The PDK used here is IHP SG13G2 with a modified .lib file: the timing, capacitance and power values were changed, while the .lef, .gds and wire RC files are unchanged. All results below are for the modified .lib, and differ from what the original PDK gives.

--- src/rtl/addsub_arbiter.sv ---
// Round-robin front end that shares one combinational par_addsub between two requesters.
// Optional signed-overflow capture is compiled in with `define ADDSUB_ARB_OVF_EN.
module addsub_arbiter #(
  parameter int W = 4
) (
  input  logic         clk,
  input  logic         rst_n,
  input  logic         req0,
  input  logic [W-1:0] a0,
  input  logic [W-1:0] b0,
  input  logic         op0,
  input  logic         req1,
  input  logic [W-1:0] a1,
  input  logic [W-1:0] b1,
  input  logic         op1,
  output logic         gnt0,
  output logic         gnt1,
  output logic         done0,
  output logic         done1,
  output logic [W-1:0] res,
  output logic         cout,
  output logic         ovf,
  output logic         busy,
  output logic [W-1:0] au_a,
  output logic [W-1:0] au_b,
  output logic         au_c,
  input  logic [W-1:0] au_s,
  input  logic         au_d,
  output logic [1:0]   dbg_state
);

  typedef enum logic [1:0] {
    ST_IDLE = 2'd0,
    ST_EXEC = 2'd1,
    ST_RESP = 2'd2
  } state_t;

  state_t       r_state;
  logic         r_ptr;
  logic         r_owner;
  logic         r_gnt0;
  logic         r_gnt1;
  logic         r_done0;
  logic         r_done1;
  logic [W-1:0] r_res;
  logic         r_cout;
  logic [W-1:0] r_au_a;
  logic [W-1:0] r_au_b;
  logic         r_au_c;

  logic w_any;
  logic w_pick1;

  // Requester 1 wins when it is alone, or when both ask and the pointer favours it.
  assign w_any   = req0 | req1;
  assign w_pick1 = req1 & (~req0 | r_ptr);

  always_ff @(posedge clk or negedge rst_n) begin
    if (!rst_n) begin
      r_state <= ST_IDLE;
      r_ptr   <= 1'b0;
      r_owner <= 1'b0;
      r_gnt0  <= 1'b0;
      r_gnt1  <= 1'b0;
      r_done0 <= 1'b0;
      r_done1 <= 1'b0;
      r_res   <= '0;
      r_cout  <= 1'b0;
      r_au_a  <= '0;
      r_au_b  <= '0;
      r_au_c  <= 1'b0;
    end else begin
      r_gnt0  <= 1'b0;
      r_gnt1  <= 1'b0;
      r_done0 <= 1'b0;
      r_done1 <= 1'b0;
      case (r_state)
        ST_IDLE: begin
          if (w_any) begin
            r_au_a  <= w_pick1 ? a1 : a0;
            r_au_b  <= w_pick1 ? b1 : b0;
            r_au_c  <= w_pick1 ? op1 : op0;
            r_gnt0  <= ~w_pick1;
            r_gnt1  <= w_pick1;
            r_owner <= w_pick1;
            r_ptr   <= ~w_pick1;
            r_state <= ST_EXEC;
          end
        end
        ST_EXEC: begin
          r_res   <= au_s;
          r_cout  <= au_d;
          r_done0 <= ~r_owner;
          r_done1 <= r_owner;
          r_state <= ST_RESP;
        end
        ST_RESP: r_state <= ST_IDLE;
        default: r_state <= ST_IDLE;
      endcase
    end
  end

`ifdef ADDSUB_ARB_OVF_EN
  logic r_ovf;
  logic w_ovf_next;

  // Subtract overflows only when operand signs differ; add only when they match.
  always_comb begin
    w_ovf_next = 1'b0;
    if (r_au_c)
      w_ovf_next = (r_au_a[W-1] != r_au_b[W-1]) && (au_s[W-1] != r_au_a[W-1]);
    else
      w_ovf_next = (r_au_a[W-1] == r_au_b[W-1]) && (au_s[W-1] != r_au_a[W-1]);
  end

  always_ff @(posedge clk or negedge rst_n) begin
    if (!rst_n)
      r_ovf <= 1'b0;
    else if (r_state == ST_EXEC)
      r_ovf <= w_ovf_next;
  end

  assign ovf = r_ovf;
`else
  assign ovf = 1'b0;
`endif

  assign gnt0      = r_gnt0;
  assign gnt1      = r_gnt1;
  assign done0     = r_done0;
  assign done1     = r_done1;
  assign res       = r_res;
  assign cout      = r_cout;
  assign au_a      = r_au_a;
  assign au_b      = r_au_b;
  assign au_c      = r_au_c;
  assign busy      = (r_state != ST_IDLE);
  assign dbg_state = r_state;

endmodule

--- config.mk ---
export PLATFORM = ihp-sg13g2
export DESIGN_NAME = addsub_arbiter
export DESIGN_NICKNAME = d
export VERILOG_FILES = /design/src/rtl/addsub_arbiter.sv
export SDC_FILE = /design/constraint.sdc
export NUM_CORES = 1
export LEC_CHECK = 0
export BUFFER_PORTS_ARGS = -buffer_cell sg13g2_buf_2
export CORE_AREA = 18 18 82 85
export DETAILED_ROUTE_END_ITERATION = 6
export DIE_AREA = 0 0 100 103
export LIB_FILES = /design/modified/sg13g2_stdcell_typ_1p20V_25C.lib
export PLACE_DENSITY = 0.78
export REMOVE_ABC_BUFFERS = 1
export SETUP_SLACK_MARGIN = 0.2
export SYNTH_ARGS = -nofsm -noshare
export SYNTH_HDL_FRONTEND = slang
export SYNTH_SLANG_ARGS = --single-unit
--- constraint.sdc ---
create_clock -name clk -period 0.8 [get_ports clk]
set_input_delay 0.2 -clock clk [delete_from_list [all_inputs] [get_ports clk]]
set_output_delay 0.2 -clock clk [all_outputs]
set_load 0.01 [all_outputs]
--- ihp-sg13g2_excerpts/config.mk ---
# Excerpt of ihp-sg13g2/config.mk
# A value set with ?= is a default, which the design's own settings replace.
export DONT_USE_CELLS += \
sg13g2_lgcp_1 \
sg13g2_sighold \
sg13g2_slgcp_1 \
sg13g2_dfrbp_2
export IO_PLACER_V ?= Metal2
export IO_PLACER_H ?= Metal3
export MIN_ROUTING_LAYER    ?= Metal2
export MAX_ROUTING_LAYER    ?= Metal5
--- ihp-sg13g2_excerpts/tech.lef ---
# Excerpt of ihp-sg13g2/lef/sg13g2_tech.lef
LAYER Metal2
  TYPE ROUTING ;
  DIRECTION VERTICAL ;
  PITCH 0.48 ;
  WIDTH 0.20 ;
END Metal2
LAYER Metal3
  TYPE ROUTING ;
  DIRECTION HORIZONTAL ;
  PITCH 0.42 ;
  WIDTH 0.20 ;
END Metal3
LAYER Metal4
  TYPE ROUTING ;
  DIRECTION VERTICAL ;
  PITCH 0.48 ;
  WIDTH 0.20 ;
END Metal4
LAYER Metal5
  TYPE ROUTING ;
  DIRECTION HORIZONTAL ;
  PITCH 0.42 ;
  WIDTH 0.20 ;
END Metal5
# Excerpt of ihp-sg13g2/lef/sg13g2_stdcell.lef
SITE CoreSite
  CLASS CORE ;
  SIZE 0.48 BY 3.78 ;
END CoreSite
--- ihp-sg13g2_excerpts/setRC.tcl ---
# Excerpt of ihp-sg13g2/setRC.tcl
# kohm/um and pF/um, for estimates until the routed wires are extracted.
set_layer_rc -layer Metal2 -resistance 2.53519E-03 -capacitance 1.69121E-04
set_layer_rc -layer Metal3 -resistance 1.54329E-03 -capacitance 1.82832E-04
set_layer_rc -layer Metal4 -resistance 6.31424E-04 -capacitance 1.66454E-04
set_layer_rc -layer Metal5 -resistance 6.84051E-04 -capacitance 8.57431E-05
set_wire_rc -signal -resistance 2.07259E-03 -capacitance 1.73072E-04
set_wire_rc -clock -resistance 2.48603E-03 -capacitance 1.44812E-04
--- ihp-sg13g2_excerpts/modified/cells.lib ---
/* modified .lib: these are not the original PDK's values */
/* An excerpt, not the whole library; the values are the modified ones that the flow read. Cells:
   for some kinds of gate, the type with the most instances after synthesis (run 1). Some cells of
   the worst setup path after layout (run 1) are included. Some of that path's arcs have their delay
   table, with only the index points near the path's slews and loads. Further tables are examples,
   with their first few index points only. Other cells, attributes and tables are omitted. */
/* /design/modified/sg13g2_stdcell_typ_1p20V_25C.lib (modified) */
library (sg13g2_stdcell_typ_1p20V_25C) {
  delay_model : table_lookup;
  capacitive_load_unit (1,pf);
  leakage_power_unit : "1pW";
  time_unit : "1ns";
  voltage_unit : "1V";
  input_threshold_pct_fall : 50;
  input_threshold_pct_rise : 50;
  nom_voltage : 1.2;
  output_threshold_pct_fall : 50;
  output_threshold_pct_rise : 50;
  slew_lower_threshold_pct_fall : 20;
  slew_lower_threshold_pct_rise : 20;
  slew_upper_threshold_pct_fall : 80;
  slew_upper_threshold_pct_rise : 80;
  power_lut_template (POWER_7x7ds1) {
    variable_1 : input_transition_time;
    variable_2 : total_output_net_capacitance;
  }
  lu_table_template (TIMING_DELAY_7x7ds1) {
    variable_1 : input_net_transition;
    variable_2 : total_output_net_capacitance;
  }
  power_lut_template (passive_POWER_7x1ds1) {
    variable_1 : input_transition_time;
  }
  cell (sg13g2_a221oi_1) {
    area : 14.5152;
    cell_leakage_power : 124.706;
    pin (Y) {
      direction : "output";
      function : "!((A1*A2)+(B1*B2)+C1)";
      max_capacitance : 0.3;
      timing () {
        related_pin : "A1";
        timing_sense : negative_unate;
        timing_type : combinational;
        cell_rise (TIMING_DELAY_7x7ds1) {
          index_1 ("0.0186, 0.0966");
          index_2 ("0.001, 0.0234");
          values ( \
            "0.0779567, 0.224365", \
            "0.09865, 0.246594" \
          );
        }
      }
      internal_power () {
        related_pin : "C1";
        rise_power (POWER_7x7ds1) {
          index_1 ("0.0186, 0.0966, 0.174");
          index_2 ("0.001, 0.0234, 0.039");
          values ( \
            "0.00212468, 0.00230282, 0.00230341", \
            "0.00204299, 0.00216657, 0.00218629", \
            "0.00211973, 0.0021694, 0.00215237" \
          );
        }
      }
    }
    pin (A1) {
      direction : "input";
      capacitance : 0.00388618;
      rise_capacitance : 0.00385304;
      fall_capacitance : 0.00391932;
    }
    pin (A2) {
      direction : "input";
      capacitance : 0.00393324;
      rise_capacitance : 0.0039965;
      fall_capacitance : 0.00386999;
    }
    pin (B1) {
      direction : "input";
      capacitance : 0.00383113;
      rise_capacitance : 0.00382024;
      fall_capacitance : 0.00384203;
    }
    pin (B2) {
      direction : "input";
      capacitance : 0.00395697;
      rise_capacitance : 0.00404168;
      fall_capacitance : 0.00387228;
    }
    pin (C1) {
      direction : "input";
      capacitance : 0.00374123;
      rise_capacitance : 0.00384271;
      fall_capacitance : 0.00363974;
    }
  }
  cell (sg13g2_and2_1) {
    area : 9.072;
    cell_leakage_power : 104.584;
    pin (X) {
      direction : "output";
      function : "(A*B)";
      max_capacitance : 0.3;
      timing () {
        related_pin : "A";
        timing_sense : positive_unate;
        timing_type : combinational;
        cell_rise (TIMING_DELAY_7x7ds1) {
          index_1 ("0.0186, 0.0966, 0.174");
          index_2 ("0.001, 0.0234");
          values ( \
            "0.0596677, 0.121574", \
            "0.0886385, 0.151421", \
            "0.10765, 0.171176" \
          );
        }
      }
      internal_power () {
        related_pin : "B";
        rise_power (POWER_7x7ds1) {
          index_1 ("0.0186, 0.0966");
          index_2 ("0.001, 0.0234, 0.039");
          values ( \
            "0.00611864, 0.00643377, 0.00643561", \
            "0.0059256, 0.0062077, 0.00628313" \
          );
        }
      }
    }
    pin (A) {
      direction : "input";
      capacitance : 0.00333075;
      rise_capacitance : 0.00333312;
      fall_capacitance : 0.00332837;
    }
    pin (B) {
      direction : "input";
      capacitance : 0.00332232;
      rise_capacitance : 0.00339224;
      fall_capacitance : 0.00325239;
    }
  }
  cell (sg13g2_buf_2) {
    area : 9.072;
    pin (X) {
      direction : "output";
      function : "A";
      max_capacitance : 0.6;
      timing () {
        related_pin : "A";
        timing_sense : positive_unate;
        timing_type : combinational;
        cell_fall (TIMING_DELAY_7x7ds1) {
          index_1 ("0.0186, 0.0966");
          index_2 ("0.001, 0.0468, 0.078");
          values ( \
            "0.0500591, 0.100506, 0.129319", \
            "0.0798095, 0.131322, 0.160205" \
          );
        }
      }
    }
    pin (A) {
      direction : "input";
      capacitance : 0.00369316;
      rise_capacitance : 0.00375483;
      fall_capacitance : 0.00363148;
    }
  }
  cell (sg13g2_buf_4) {
    area : 14.5152;
    cell_leakage_power : 310.366;
    pin (X) {
      direction : "output";
      function : "A";
      max_capacitance : 1.2;
    }
    pin (A) {
      direction : "input";
      capacitance : 0.00522003;
      rise_capacitance : 0.00544147;
      fall_capacitance : 0.00499861;
    }
  }
  cell (sg13g2_dfrbpq_1) {
    area : 48.9888;
    cell_leakage_power : 245.048;
    pin (Q) {
      direction : "output";
      function : "IQ";
      max_capacitance : 0.3;
    }
    pin (CLK) {
      direction : "input";
      capacitance : 0.00288047;
      rise_capacitance : 0.00308812;
      fall_capacitance : 0.0026382;
      internal_power () {
        rise_power (passive_POWER_7x1ds1) {
          index_1 ("0.0186, 0.0966");
          values ( \
            "0.00806416, 0.00778216" \
          );
        }
      }
    }
    pin (D) {
      direction : "input";
      capacitance : 0.0014764;
      rise_capacitance : 0.00146591;
      fall_capacitance : 0.00148691;
    }
    pin (RESET_B) {
      direction : "input";
      capacitance : 0.00529013;
      rise_capacitance : 0.00530045;
      fall_capacitance : 0.00528152;
    }
    ff (IQ,IQN) {
      clear : "RESET_B'";
      clocked_on : "CLK";
      next_state : "D";
    }
  }
  cell (sg13g2_dfrbpq_2) {
    area : 50.8032;
    pin (Q) {
      direction : "output";
      function : "IQ";
      max_capacitance : 0.6;
      timing () {
        related_pin : "CLK";
        timing_sense : non_unate;
        timing_type : rising_edge;
        cell_fall (TIMING_DELAY_7x7ds1) {
          index_1 ("0.0186, 0.0966");
          index_2 ("0.001, 0.0468");
          values ( \
            "0.115089, 0.158127", \
            "0.141017, 0.184005" \
          );
        }
      }
    }
    pin (CLK) {
      direction : "input";
      capacitance : 0.00289022;
      rise_capacitance : 0.00309823;
      fall_capacitance : 0.00264754;
    }
    pin (D) {
      direction : "input";
      capacitance : 0.00148021;
      rise_capacitance : 0.00146986;
      fall_capacitance : 0.00149057;
    }
    pin (RESET_B) {
      direction : "input";
      capacitance : 0.00533595;
      rise_capacitance : 0.00534672;
      fall_capacitance : 0.00532697;
    }
    ff (IQ,IQN) {
      clear : "RESET_B'";
      clocked_on : "CLK";
      next_state : "D";
    }
  }
  cell (sg13g2_inv_1) {
    area : 5.4432;
    cell_leakage_power : 40.9521;
    pin (Y) {
      direction : "output";
      function : "!(A)";
      max_capacitance : 0.3;
    }
    pin (A) {
      direction : "input";
      capacitance : 0.00324022;
      rise_capacitance : 0.0032987;
      fall_capacitance : 0.00318175;
    }
  }
  cell (sg13g2_inv_2) {
    area : 7.2576;
    pin (Y) {
      direction : "output";
      function : "!(A)";
      max_capacitance : 0.6;
      timing () {
        related_pin : "A";
        timing_sense : negative_unate;
        timing_type : combinational;
        cell_fall (TIMING_DELAY_7x7ds1) {
          index_1 ("0.0186, 0.0966");
          index_2 ("0.001, 0.0468, 0.078");
          values ( \
            "0.0143613, 0.0594835, 0.0881095", \
            "0.028401, 0.0973167, 0.128683" \
          );
        }
      }
    }
    pin (A) {
      direction : "input";
      capacitance : 0.00641261;
      rise_capacitance : 0.00652733;
      fall_capacitance : 0.00629789;
    }
  }
  cell (sg13g2_mux2_1) {
    area : 18.144;
    cell_leakage_power : 211.852;
    pin (X) {
      direction : "output";
      function : "(!S*A0)+(S*A1)";
      max_capacitance : 0.3;
      timing () {
        related_pin : "A0";
        timing_sense : positive_unate;
        timing_type : combinational;
        cell_rise (TIMING_DELAY_7x7ds1) {
          index_1 ("0.0186, 0.0966");
          index_2 ("0.001, 0.0234");
          values ( \
            "0.0474351, 0.0898365", \
            "0.068758, 0.111359" \
          );
        }
      }
    }
    pin (A0) {
      direction : "input";
      capacitance : 0.00392058;
      rise_capacitance : 0.00398044;
      fall_capacitance : 0.00386069;
    }
    pin (A1) {
      direction : "input";
      capacitance : 0.0040673;
      rise_capacitance : 0.00412693;
      fall_capacitance : 0.00400767;
    }
    pin (S) {
      direction : "input";
      capacitance : 0.00712094;
      rise_capacitance : 0.00718619;
      fall_capacitance : 0.00705568;
    }
  }
  cell (sg13g2_nand2_2) {
    area : 10.8864;
    cell_leakage_power : 120.446;
    pin (Y) {
      direction : "output";
      function : "!(A*B)";
      max_capacitance : 0.6;
      timing () {
        related_pin : "A";
        timing_sense : negative_unate;
        timing_type : combinational;
        cell_rise (TIMING_DELAY_7x7ds1) {
          index_1 ("0.0186, 0.0966");
          index_2 ("0.001, 0.0468");
          values ( \
            "0.0134936, 0.0572174", \
            "0.0257215, 0.0853723" \
          );
        }
      }
    }
    pin (A) {
      direction : "input";
      capacitance : 0.00547979;
      rise_capacitance : 0.00557054;
      fall_capacitance : 0.00538905;
    }
    pin (B) {
      direction : "input";
      capacitance : 0.00559887;
      rise_capacitance : 0.00583326;
      fall_capacitance : 0.00536447;
    }
  }
  cell (sg13g2_nor2_2) {
    area : 10.8864;
    pin (Y) {
      direction : "output";
      function : "!(A+B)";
      max_capacitance : 0.3;
      timing () {
        related_pin : "A";
        timing_sense : negative_unate;
        timing_type : combinational;
        cell_rise (TIMING_DELAY_7x7ds1) {
          index_1 ("0.0186, 0.0966");
          index_2 ("0.001, 0.0234, 0.039");
          values ( \
            "0.0267883, 0.072218, 0.103061", \
            "0.0426551, 0.0930906, 0.124475" \
          );
        }
      }
    }
    pin (A) {
      direction : "input";
      capacitance : 0.00632562;
      rise_capacitance : 0.00627578;
      fall_capacitance : 0.00637545;
    }
    pin (B) {
      direction : "input";
      capacitance : 0.00610871;
      rise_capacitance : 0.00626872;
      fall_capacitance : 0.00594869;
    }
  }
  cell (sg13g2_nor2b_2) {
    area : 12.7008;
    cell_leakage_power : 201.509;
    pin (Y) {
      direction : "output";
      function : "!(A+!B_N)";
      max_capacitance : 0.6;
    }
    pin (A) {
      direction : "input";
      capacitance : 0.0061821;
      rise_capacitance : 0.0063525;
      fall_capacitance : 0.00601171;
    }
    pin (B_N) {
      direction : "input";
      capacitance : 0.00292171;
      rise_capacitance : 0.00297027;
      fall_capacitance : 0.00287315;
    }
  }
  cell (sg13g2_o21ai_1) {
    area : 9.072;
    cell_leakage_power : 117.775;
    pin (Y) {
      direction : "output";
      function : "!((A1+A2)*B1)";
      max_capacitance : 0.3;
      timing () {
        related_pin : "A1";
        timing_sense : negative_unate;
        timing_type : combinational;
        cell_rise (TIMING_DELAY_7x7ds1) {
          index_1 ("0.0186, 0.0966, 0.174");
          index_2 ("0.001, 0.0234");
          values ( \
            "0.0608258, 0.203501", \
            "0.086767, 0.232989", \
            "0.103634, 0.258226" \
          );
        }
      }
    }
    pin (A1) {
      direction : "input";
      capacitance : 0.00350641;
      rise_capacitance : 0.00360275;
      fall_capacitance : 0.00341008;
    }
    pin (A2) {
      direction : "input";
      capacitance : 0.00347422;
      rise_capacitance : 0.00366864;
      fall_capacitance : 0.00327981;
    }
    pin (B1) {
      direction : "input";
      capacitance : 0.00333802;
      rise_capacitance : 0.0034316;
      fall_capacitance : 0.00324443;
    }
  }
  cell (sg13g2_or2_2) {
    area : 10.8864;
    cell_leakage_power : 139.539;
    pin (X) {
      direction : "output";
      function : "(A+B)";
      max_capacitance : 0.6;
      timing () {
        related_pin : "A";
        timing_sense : positive_unate;
        timing_type : combinational;
        cell_rise (TIMING_DELAY_7x7ds1) {
          index_1 ("0.0186, 0.0966");
          index_2 ("0.001, 0.0468, 0.078");
          values ( \
            "0.0466042, 0.0967309, 0.127289", \
            "0.0756854, 0.12635, 0.156896" \
          );
        }
      }
    }
    pin (A) {
      direction : "input";
      capacitance : 0.00257889;
      rise_capacitance : 0.00256659;
      fall_capacitance : 0.00259121;
    }
    pin (B) {
      direction : "input";
      capacitance : 0.00239781;
      rise_capacitance : 0.00245283;
      fall_capacitance : 0.00234278;
    }
  }
  cell (sg13g2_tielo) {
    area : 7.2576;
    cell_leakage_power : 28.924;
    pin (L_LO) {
      direction : "output";
      function : "0";
    }
  }
}
(results with the modified .lib)
# Use of the excerpt's cells after synthesis (run 1)

Instances and area:

| cell type       | number | area of all instances (µm²) |
|---|---|---|
| dfrbpq_1        | 22     | 1077.8 |
| and2_1          | 12     | 108.9 |
| inv_1           | 11     | 59.9 |
| o21ai_1         | 10     | 90.7 |
| a221oi_1        | 9      | 130.6 |
| mux2_1          | 6      | 108.9 |
| inv_2           | 3      | 21.8 |
| buf_4           | 2      | 29.0 |
| nor2b_2         | 1      | 12.7 |
| nand2_2         | 1      | 10.9 |
| nor2_2          | 1      | 10.9 |
| or2_2           | 1      | 10.9 |
| buf_2           | 1      | 9.1 |
| tielo           | 1      | 7.3 |
| other types (8) | 16     | 173.8 |
| total           | 97     | 1863.0 |

# Cell delays on the worst setup path of the routed design (run 1)

Loads are pin plus wire capacitance. Wire resistance can move a delay away from a plain table lookup.

Path kind: register -> output
Launch clock arrival: 0.1721 ns

Arc by arc:

| cell type | arc    | transitions | input wire delay (ns) | slew at the input (ns) | fanout | load (pF) | arc delay (ns) |
|---|---|---|---|---|---|---|---|
| dfrbpq_2  | CLK->Q | rise->fall  | 0.0000                | 0.0556                 | 3      | 0.0150    | 0.1405 |
| nor2_2    | A->Y   | fall->rise  | 0.0001                | 0.0249                 | 2      | 0.0138    | 0.0541 |
| inv_2     | A->Y   | rise->fall  | 0.0002                | 0.0498                 | 2      | 0.0111    | 0.0319 |
| buf_2     | A->X   | fall->fall  | 0.0002                | 0.0227                 | 1      | 0.0142    | 0.0660 |

Arrival time: 0.4654 ns
Required time: 0.6000 ns
Path slack: 0.1346 ns

(results with the modified .lib)
==> results of run 1 <==
-- what timing repair did --
item	4_1_cts	5_1_grt
setup buffers	3	7
pin swaps	2	5
resized for setup	4	19
setup endpoints to repair	17	36
-- power groups by stage --
| stage | Combinational (mW) | Clock (mW) | Sequential [mW] |
|---|---|---|---|
| after floorplan | 0.556 | 0 | 1.86 |
| after global placement | 1.20 | 0 | 1.79 |
| after detailed placement | 1.24 | 0 | 1.80 |
| after CTS | 1.30 | 0.379 | 1.80 |
| after global routing | 1.72 | 0.430 | 1.89 |
| final | 1.55 | 0.369 | 1.86 |
-- path summary, 6_finish.rpt --
path	to	slack (ns)	cells after the start
worst max-delay path	busy	0.13	3
worst min-delay path	cout	0.16	2
worst max register to register	done1	0.15	2
worst min register to register	done1	0.21	1
max in group asynchronous	au_b[0]	0.42	2
min in group asynchronous	au_a[0]	0.21	1
-- cell families (layout without fill, tap and decap cells) --
| group | after synthesis | after routing | synth area share |
|---|---|---|---|
| AOI/OAI and AO/OA | 28 | 28 | 0.171 |
| muxes | 6 | 6 | 0.0584 |
| other | 1 | 1 | 0.00390 |
| buffers and inverters | 20 | 91 | 0.0867 |
| DFF | 22 | 22 | 0.578 |
| and+or+nand+nor | 20 | 20 | 0.101 |
-- synthesized netlist by cell type --
master    number
inv_4          1
tielo          1
nand3_1        1
and2_1        12
or2_2          1
nor2_2         1
mux2_1         6
dfrbpq_1      22
inv_1         11
o21ai_1       10
nand2_2        1
a22oi_1        9
buf_8          1
nor2b_2        1
buf_1          1
nand2_1        1
a221oi_1       9
buf_4          2
buf_2          1
nand2b_1       1
nor2b_1        1
inv_2          3
-- state kept, by name, indices dropped and copies added, names as in the netlist --
register   count
au_b           4
au_c           1
au_a           4
r_ptr          1
res            4
done0          1
r_owner        1
gnt1           1
dbg_state      2
cout           1
gnt0           1
done1          1
-- cell usage in the layout, fill, tap and decap left out, types with 6 or more instances in the layout --
cell type / instances
o21ai_1: 10
inv_1: 11
buf_8: 6
dfrbpq_2: 12
buf_1: 17
buf_2: 51
dfrbpq_1: 10
a22oi_1: 9
mux2_1: 6
and2_1: 12
a221oi_1: 9
-- per-stage QoR --
stage	instance area, um^2	instances
after global placement	2310	151
after detailed placement	2310	151
final	2570	168
after global routing	2570	168
after CTS	2410	161
after floorplan	1790	92
-- routing by layer --
layer / part of all wire / vias to the layer above
Metal1: - / 496
Metal2: 0.48 / 399
Metal3: 0.50 / 15
Metal4: 0.019 / 0
Metal5: 0 / -
-- layout make-up --
cell class	count	area [um^2]
fill	227	1500
timing repair buffer	69	697
inverter	15	92.5
tie	1	7.26
multi-input combinational	54	617
clock buffer	7	59.9
sequential	22	1100
==> reports/metrics.yaml, run 1 <==
power_and_ir_drop:
  p_seq_frac: 0.493
  p_switching_mw: 1.29
  switching_share: 0.342
  finalPower_mw: 3.77
  p_leak_nw: 64.0
  p_clk_frac: 0.098
  power_density_mw_per_mm2: 1470
  peakVddDrop_v: 0.00862
  internal_power_mw: 2.48
  combPwrFrac: 0.410
synth:
  ys_warn_count: 1
  syn_inst: 97
  synth_seq_cells: 22
  synthesis.area_mm2: 0.00186
  avgSynthCellArea_um2: 19.2
  yosys.area.top_type_share: 0.578
  ys_types: 22
  ys_top_cells_by_area: "dfrbpq_1 58%, a221oi_1 7.0%, and2_1 5.8%"
  yosysSeqAreaShare: 0.578
  synth_top_cell_by_area: "dfrbpq_1"
drt:
  routedWlPerCell_um: 24.7
  route.metal3.wl_mm: 2.08
  vias: 910
  antenna_left: 0
  avgViaCountPerCell: 5.42
  wirelength_metal2_mm: 1.99
  drtPass1Iterations: 4
  routed-wl-metal4_um: 81
  totalWireLength_mm: 4.16
  drtIter0Drc: 72
  drc: 0
timing:
  hold_ws_ns: 0.161
  min_period_ns: 0.665
  post-route-period-util: 0.832
  worstMarginPinSlew_ns: 0.325
  rsz0062_at_grt: "yes"
  max_freq_mhz: 1500
  hold_violations: 0
  setup_viol: 0
  drv_fanout: 0
  report.final.slew_viol_count: 0
  fin_ws_ns: 0.135
  finalClockSkew_ns: 0.00431
  tns_ns: 0
  relSlewSlack: 0.870
floorplanning:
  die_w_um: 100
  die-area_mm2: 0.0103
  rows: 17
  die_y_um: 103
  initial_core_util: 0.458
  ios: 49
  tap_cells: 0
  core_area_mm2: 0.00407
clock_network:
  cts.clk_slew.worst_paths_ns: 0.06
  root_buffer: "buf_2"
  numClockSinks: 22
  cts_buffer_depth: 2
  cts_max_level: 2
  cts_tree: "done"
  cts_buffers: 5
  insertion_delay_ns: 0.17
  cts_hold_buf: 0
global_route:
  grtUsageTotal: 0.0574
  grt_overflow: 0
  use_metal2: 0.133
  grt_util_metal4: 0
  antenna_found_initial: 0
  grt-busiest-layer: "Metal2"
  grt_pass1_vias: 969
  grt_pass1_wl_mm: 6.18
  use_metal3: 0.0991
  grt_start_max_net_pins: 9
worst_setup_path:
  crit_type: "register to output pin"
  critPathTopFamily: "flip-flops"
  startpoint: "dbg_state[0]"
  crit_chain: "nor2_2 > inv_2 > buf_2"
  crit_arrival_ns: 0.47
  cp.buffers_inverters: 2
  cpMaxStageDelayCell: "dfrbpq_2"
  end_kind: "output pin"
  worst_setup_path_start_kind: "register"
  slowest_delay_ns: 0.14
  required_ns: 0.60
  reg2reg_from: "dbg_state[0]"
  cp_max_fo: 3
place:
  io_buffers: 47
  place_congestion: 0.559
  dp_hpwl_mm: 3.23
  dp_slack_ns: 0.0760
layout:
  nNetsFinal: 195
  area_delta_synth_final_pct: 38.1
  fin_util: 0.632
  n_antenna_cell: 0
  drive_gt1_frac: 0.470
status:
  outcome: "completed"
run:
  maxCapViolCount: 0
worst_hold_path:
  hp-class: "primary input to register"
  hp-start: "au_d"
(Power assumes the default switching activity.)
==> run 2, diff against run 1 <==
Settings changed: ABC_AREA set to 1.
(results with the modified .lib)
==> reports/metrics.yaml, run 2 <==
layout:
  n_antenna_cell: 0  # unchanged
  area_delta_synth_final_pct: 36.4  # was 38.1%
  final_common_cell: "buf_2"  # unchanged
  nNetsFinal: 211  # was 195
  drive_gt1_frac: 0.397  # was 0.470
  layout_common_cells: "49 x buf_2, 29 x nand2_1, 23 x inv_1"  # was 51 x buf_2, 17 x buf_1, 12 x and2_1, 12 x dfrbpq_2, 11 x inv_1
synth:
  yosys.area.top_type_share: 0.581  # was 0.578
  syn_inst: 116  # was 97
  yosysMostFrequentCell: "nand2_1"  # was dfrbpq_1
  synth_seq_cells: 22  # unchanged
  synth_compound_area_frac: 0.00978  # was 0.171
  yosys.area_share.simple: 0.243  # was 0.101
  synth.mux.area_fraction: 0.0489  # was 0.0584
  synth_ff_type: "dfrbpq_1"  # unchanged
  synthTopCellsByCount: "30 x nand2_1, 23 x inv_1, 22 x dfrbpq_1, 18 x nand3_1, 5 x mux2_1"  # was 22 x dfrbpq_1, 12 x and2_1, 11 x inv_1, 10 x o21ai_1
  synthesis.area_mm2: 0.00185  # was 0.00186 mm^2
  ys_top_cells_by_area: "dfrbpq_1 58%, nand2_1 12%, nand3_1 8.8%"  # was dfrbpq_1 58%, a221oi_1 7.0%, and2_1 5.8%
  ys_types: 16  # was 22
  yosysSeqAreaShare: 0.581  # was 0.578
  avgSynthCellArea_um2: 16.0  # was 19.2 um^2
  synth_xor_xnor_area_share: 0  # unchanged
  ys_warn_count: 1  # unchanged
  synth_comb_area_leader: "simple AND/OR/NAND/NOR gates"  # was compound AO/OA/AOI/OAI gates
  synth_top_cell_by_area: "dfrbpq_1"  # unchanged
power_and_ir_drop:
  p_leak_nw: 65.2  # was 64.0 nW
  finalPower_mw: 3.59  # was 3.77 mW
  combPwrFrac: 0.385  # was 0.410
  switching_share: 0.326  # was 0.342
  p_seq_frac: 0.513  # was 0.493
  power_density_mw_per_mm2: 1420  # was 1470 mW/mm^2
  p_switching_mw: 1.17  # was 1.29 mW
  internal_power_mw: 2.42  # was 2.48 mW
  peakVddDrop_v: 0.00878  # was 0.00862 V
  p_clk_frac: 0.102  # was 0.098
place:
  place_congestion: 0.577  # was 0.559
  dp_hpwl_mm: 3.35  # was 3.23 mm
  io_buffers: 47  # unchanged
worst_setup_path:
  crit_type: "register to output pin"  # unchanged
  r2r-end: "res[1]"  # was done1
  crit_chain: "nand2b_2 > buf_2"  # was nor2_2 > inv_2 > buf_2
  r2r_cells: 3  # was 2
  end_kind: "output pin"  # unchanged
  reg2reg_slack_ns: 0.21  # was 0.15 ns
  required_ns: 0.60  # about the same
  cpMaxStageDelayCell: "dfrbpq_2"  # unchanged
  crit_arrival_ns: 0.45  # was 0.47 ns
  slowest_delay_ns: 0.13  # was 0.14 ns
  worst_setup_path_start_kind: "register"  # unchanged
  reg2reg_from: "dbg_state[0]"  # unchanged
  cp_max_fo: 2  # was 3
floorplanning:
  core_area_mm2: 0.00407  # unchanged
  die_w_um: 100  # unchanged
  die-area_mm2: 0.0103  # unchanged
  tap_cells: 0  # unchanged
  ios: 49  # unchanged
  initial_core_util: 0.455  # was 0.458
  rows: 17  # unchanged
  die_y_um: 103  # unchanged
timing:
  post-route-period-util: 0.814  # was 0.832
  min_period_ns: 0.651  # was 0.665 ns
  hold_violations: 0  # unchanged
  max_freq_mhz: 1540  # was 1500 MHz
  setup_viol: 0  # unchanged
  rsz0062_at_grt: "yes"  # unchanged
  relSlewSlack: 0.911  # was 0.870
  drv_fanout: 0  # unchanged
  tns_ns: 0  # unchanged
  finalClockSkew_ns: 0.00455  # was 0.00431 ns
  worstMarginPinSlew_ns: 0.222  # was 0.325 ns
  report.final.slew_viol_count: 0  # unchanged
global_route:
  grt-busiest-layer: "Metal2"  # unchanged
  grtUsageTotal: 0.0602  # was 0.0574
  grt_start_max_net_pins: 9  # unchanged
  grt_overflow: 0  # unchanged
  use_metal2: 0.143  # was 0.133
  grt_pass1_wl_mm: 6.49  # was 6.18 mm
  use_metal3: 0.101  # was 0.0991
  grt_util_metal4: 0  # unchanged
  antenna_found_initial: 0  # unchanged
  grt_pass1_vias: 954  # was 969
drt:
  avgViaCountPerCell: 5.03  # was 5.42
  vias: 925  # was 910
  routedWlPerCell_um: 22.8  # was 24.7 um
  totalWireLength_mm: 4.19  # was 4.16 mm
  drtIter0Drc: 55  # was 72
  drc: 0  # unchanged
  drtPass1Iterations: 4  # unchanged
  antenna_left: 0  # unchanged
clock_network:
  cts.clk_slew.worst_paths_ns: 0.05  # was 0.06 ns
  cts_buffers: 5  # unchanged
  insertion_delay_ns: 0.17  # about the same
  cts_max_level: 2  # unchanged
  root_buffer: "buf_2"  # unchanged
  cts_buffer_depth: 2  # unchanged
  cts_tree: "done"  # unchanged
  cts_hold_buf: 0  # unchanged
  numClockSinks: 22  # unchanged
status:
  outcome: "completed"  # unchanged
worst_hold_path:
  whs_endpoint: "res[3]"  # was cout
  whs_path_depth: 2  # unchanged
  hp-start: "au_s[3]"  # was au_d
  hp-class: "primary input to register"  # unchanged
run:
  maxCapViolCount: 0  # unchanged
==> run 2: power by group through the flow <==
stage | sequential [mW] | clock, mW | combinational (mW)
global route | 1.87 | 0.429 | 1.57
floorplan | 1.84 | 0 | 0.475
detailed placement | 1.80 | 0 | 1.13
finish | 1.84 | 0.367 | 1.38
CTS | 1.79 | 0.380 | 1.16
global placement | 1.78 | 0 | 1.08
==> run 2: per-stage QoR <==
stage                     worst slack [ns]  hold slack [ns]  cells  utilization  instance area (um^2)
after floorplan                      0.251            0.157    111            -                  1790
after global placement               0.112            0.163    168        0.562                  2290
after detailed placement            0.0669            0.162    168        0.562                  2290
after CTS                            0.130            0.160    176        0.580                  2360
after global routing                 0.101            0.144    184        0.621                  2530
final                                0.149            0.167    184        0.621                  2530
==> run 2: cell type report <==
type                    count  area (um^2)
tie cells                   1         7.26
fillers                   216         1540
inverters                  26          147
repair buffers             66          657
flip-flops and latches     22         1100
clock buffers               7         59.9
multi-input cells          62          562
==> run 2: logic make-up after synthesis <==
family                 after synthesis
DFF                                 22
and+or+nand+nor                     55
other                                1
buffers and inverters               31
AOI/OAI and AO/OA                    2
muxes                                5
==> run 2: what timing repair did <==
| action | in CTS | in global routing |
|---|---|---|
| setup buffers | 1 | 8 |
| endpoints found under the setup margin | 14 | 35 |
| pin swaps | 0 | 0 |
| cloned | 0 | 0 |
| resized for setup | 3 | 18 |
==> run 2: how the worst max path moves through the flow <==
stage	slack (ns)	endpoint	from
after floorplan	0.25	au_a[0]	req1
after global placement	0.11	r_ptr	req1
after detailed placement	0.07	r_ptr	req1
after CTS	0.13	busy	dbg_state[0]
after global routing	0.10	busy	dbg_state[0]
final	0.15	busy	dbg_state[0]
==> run 2: critical path: cells and delay by family, from the launching register on <==
family	cells	cell delay, ns
buffers and inverters	1	0.07
flip-flops	1	0.13
AND/OR/NAND/NOR	1	0.08
==> run 2: per-layer routing <==
layer   wire (um)  up-vias
Metal1          -      501
Metal2       2100      404
Metal3       2030       20
Metal4         64        0
Metal5          0        -
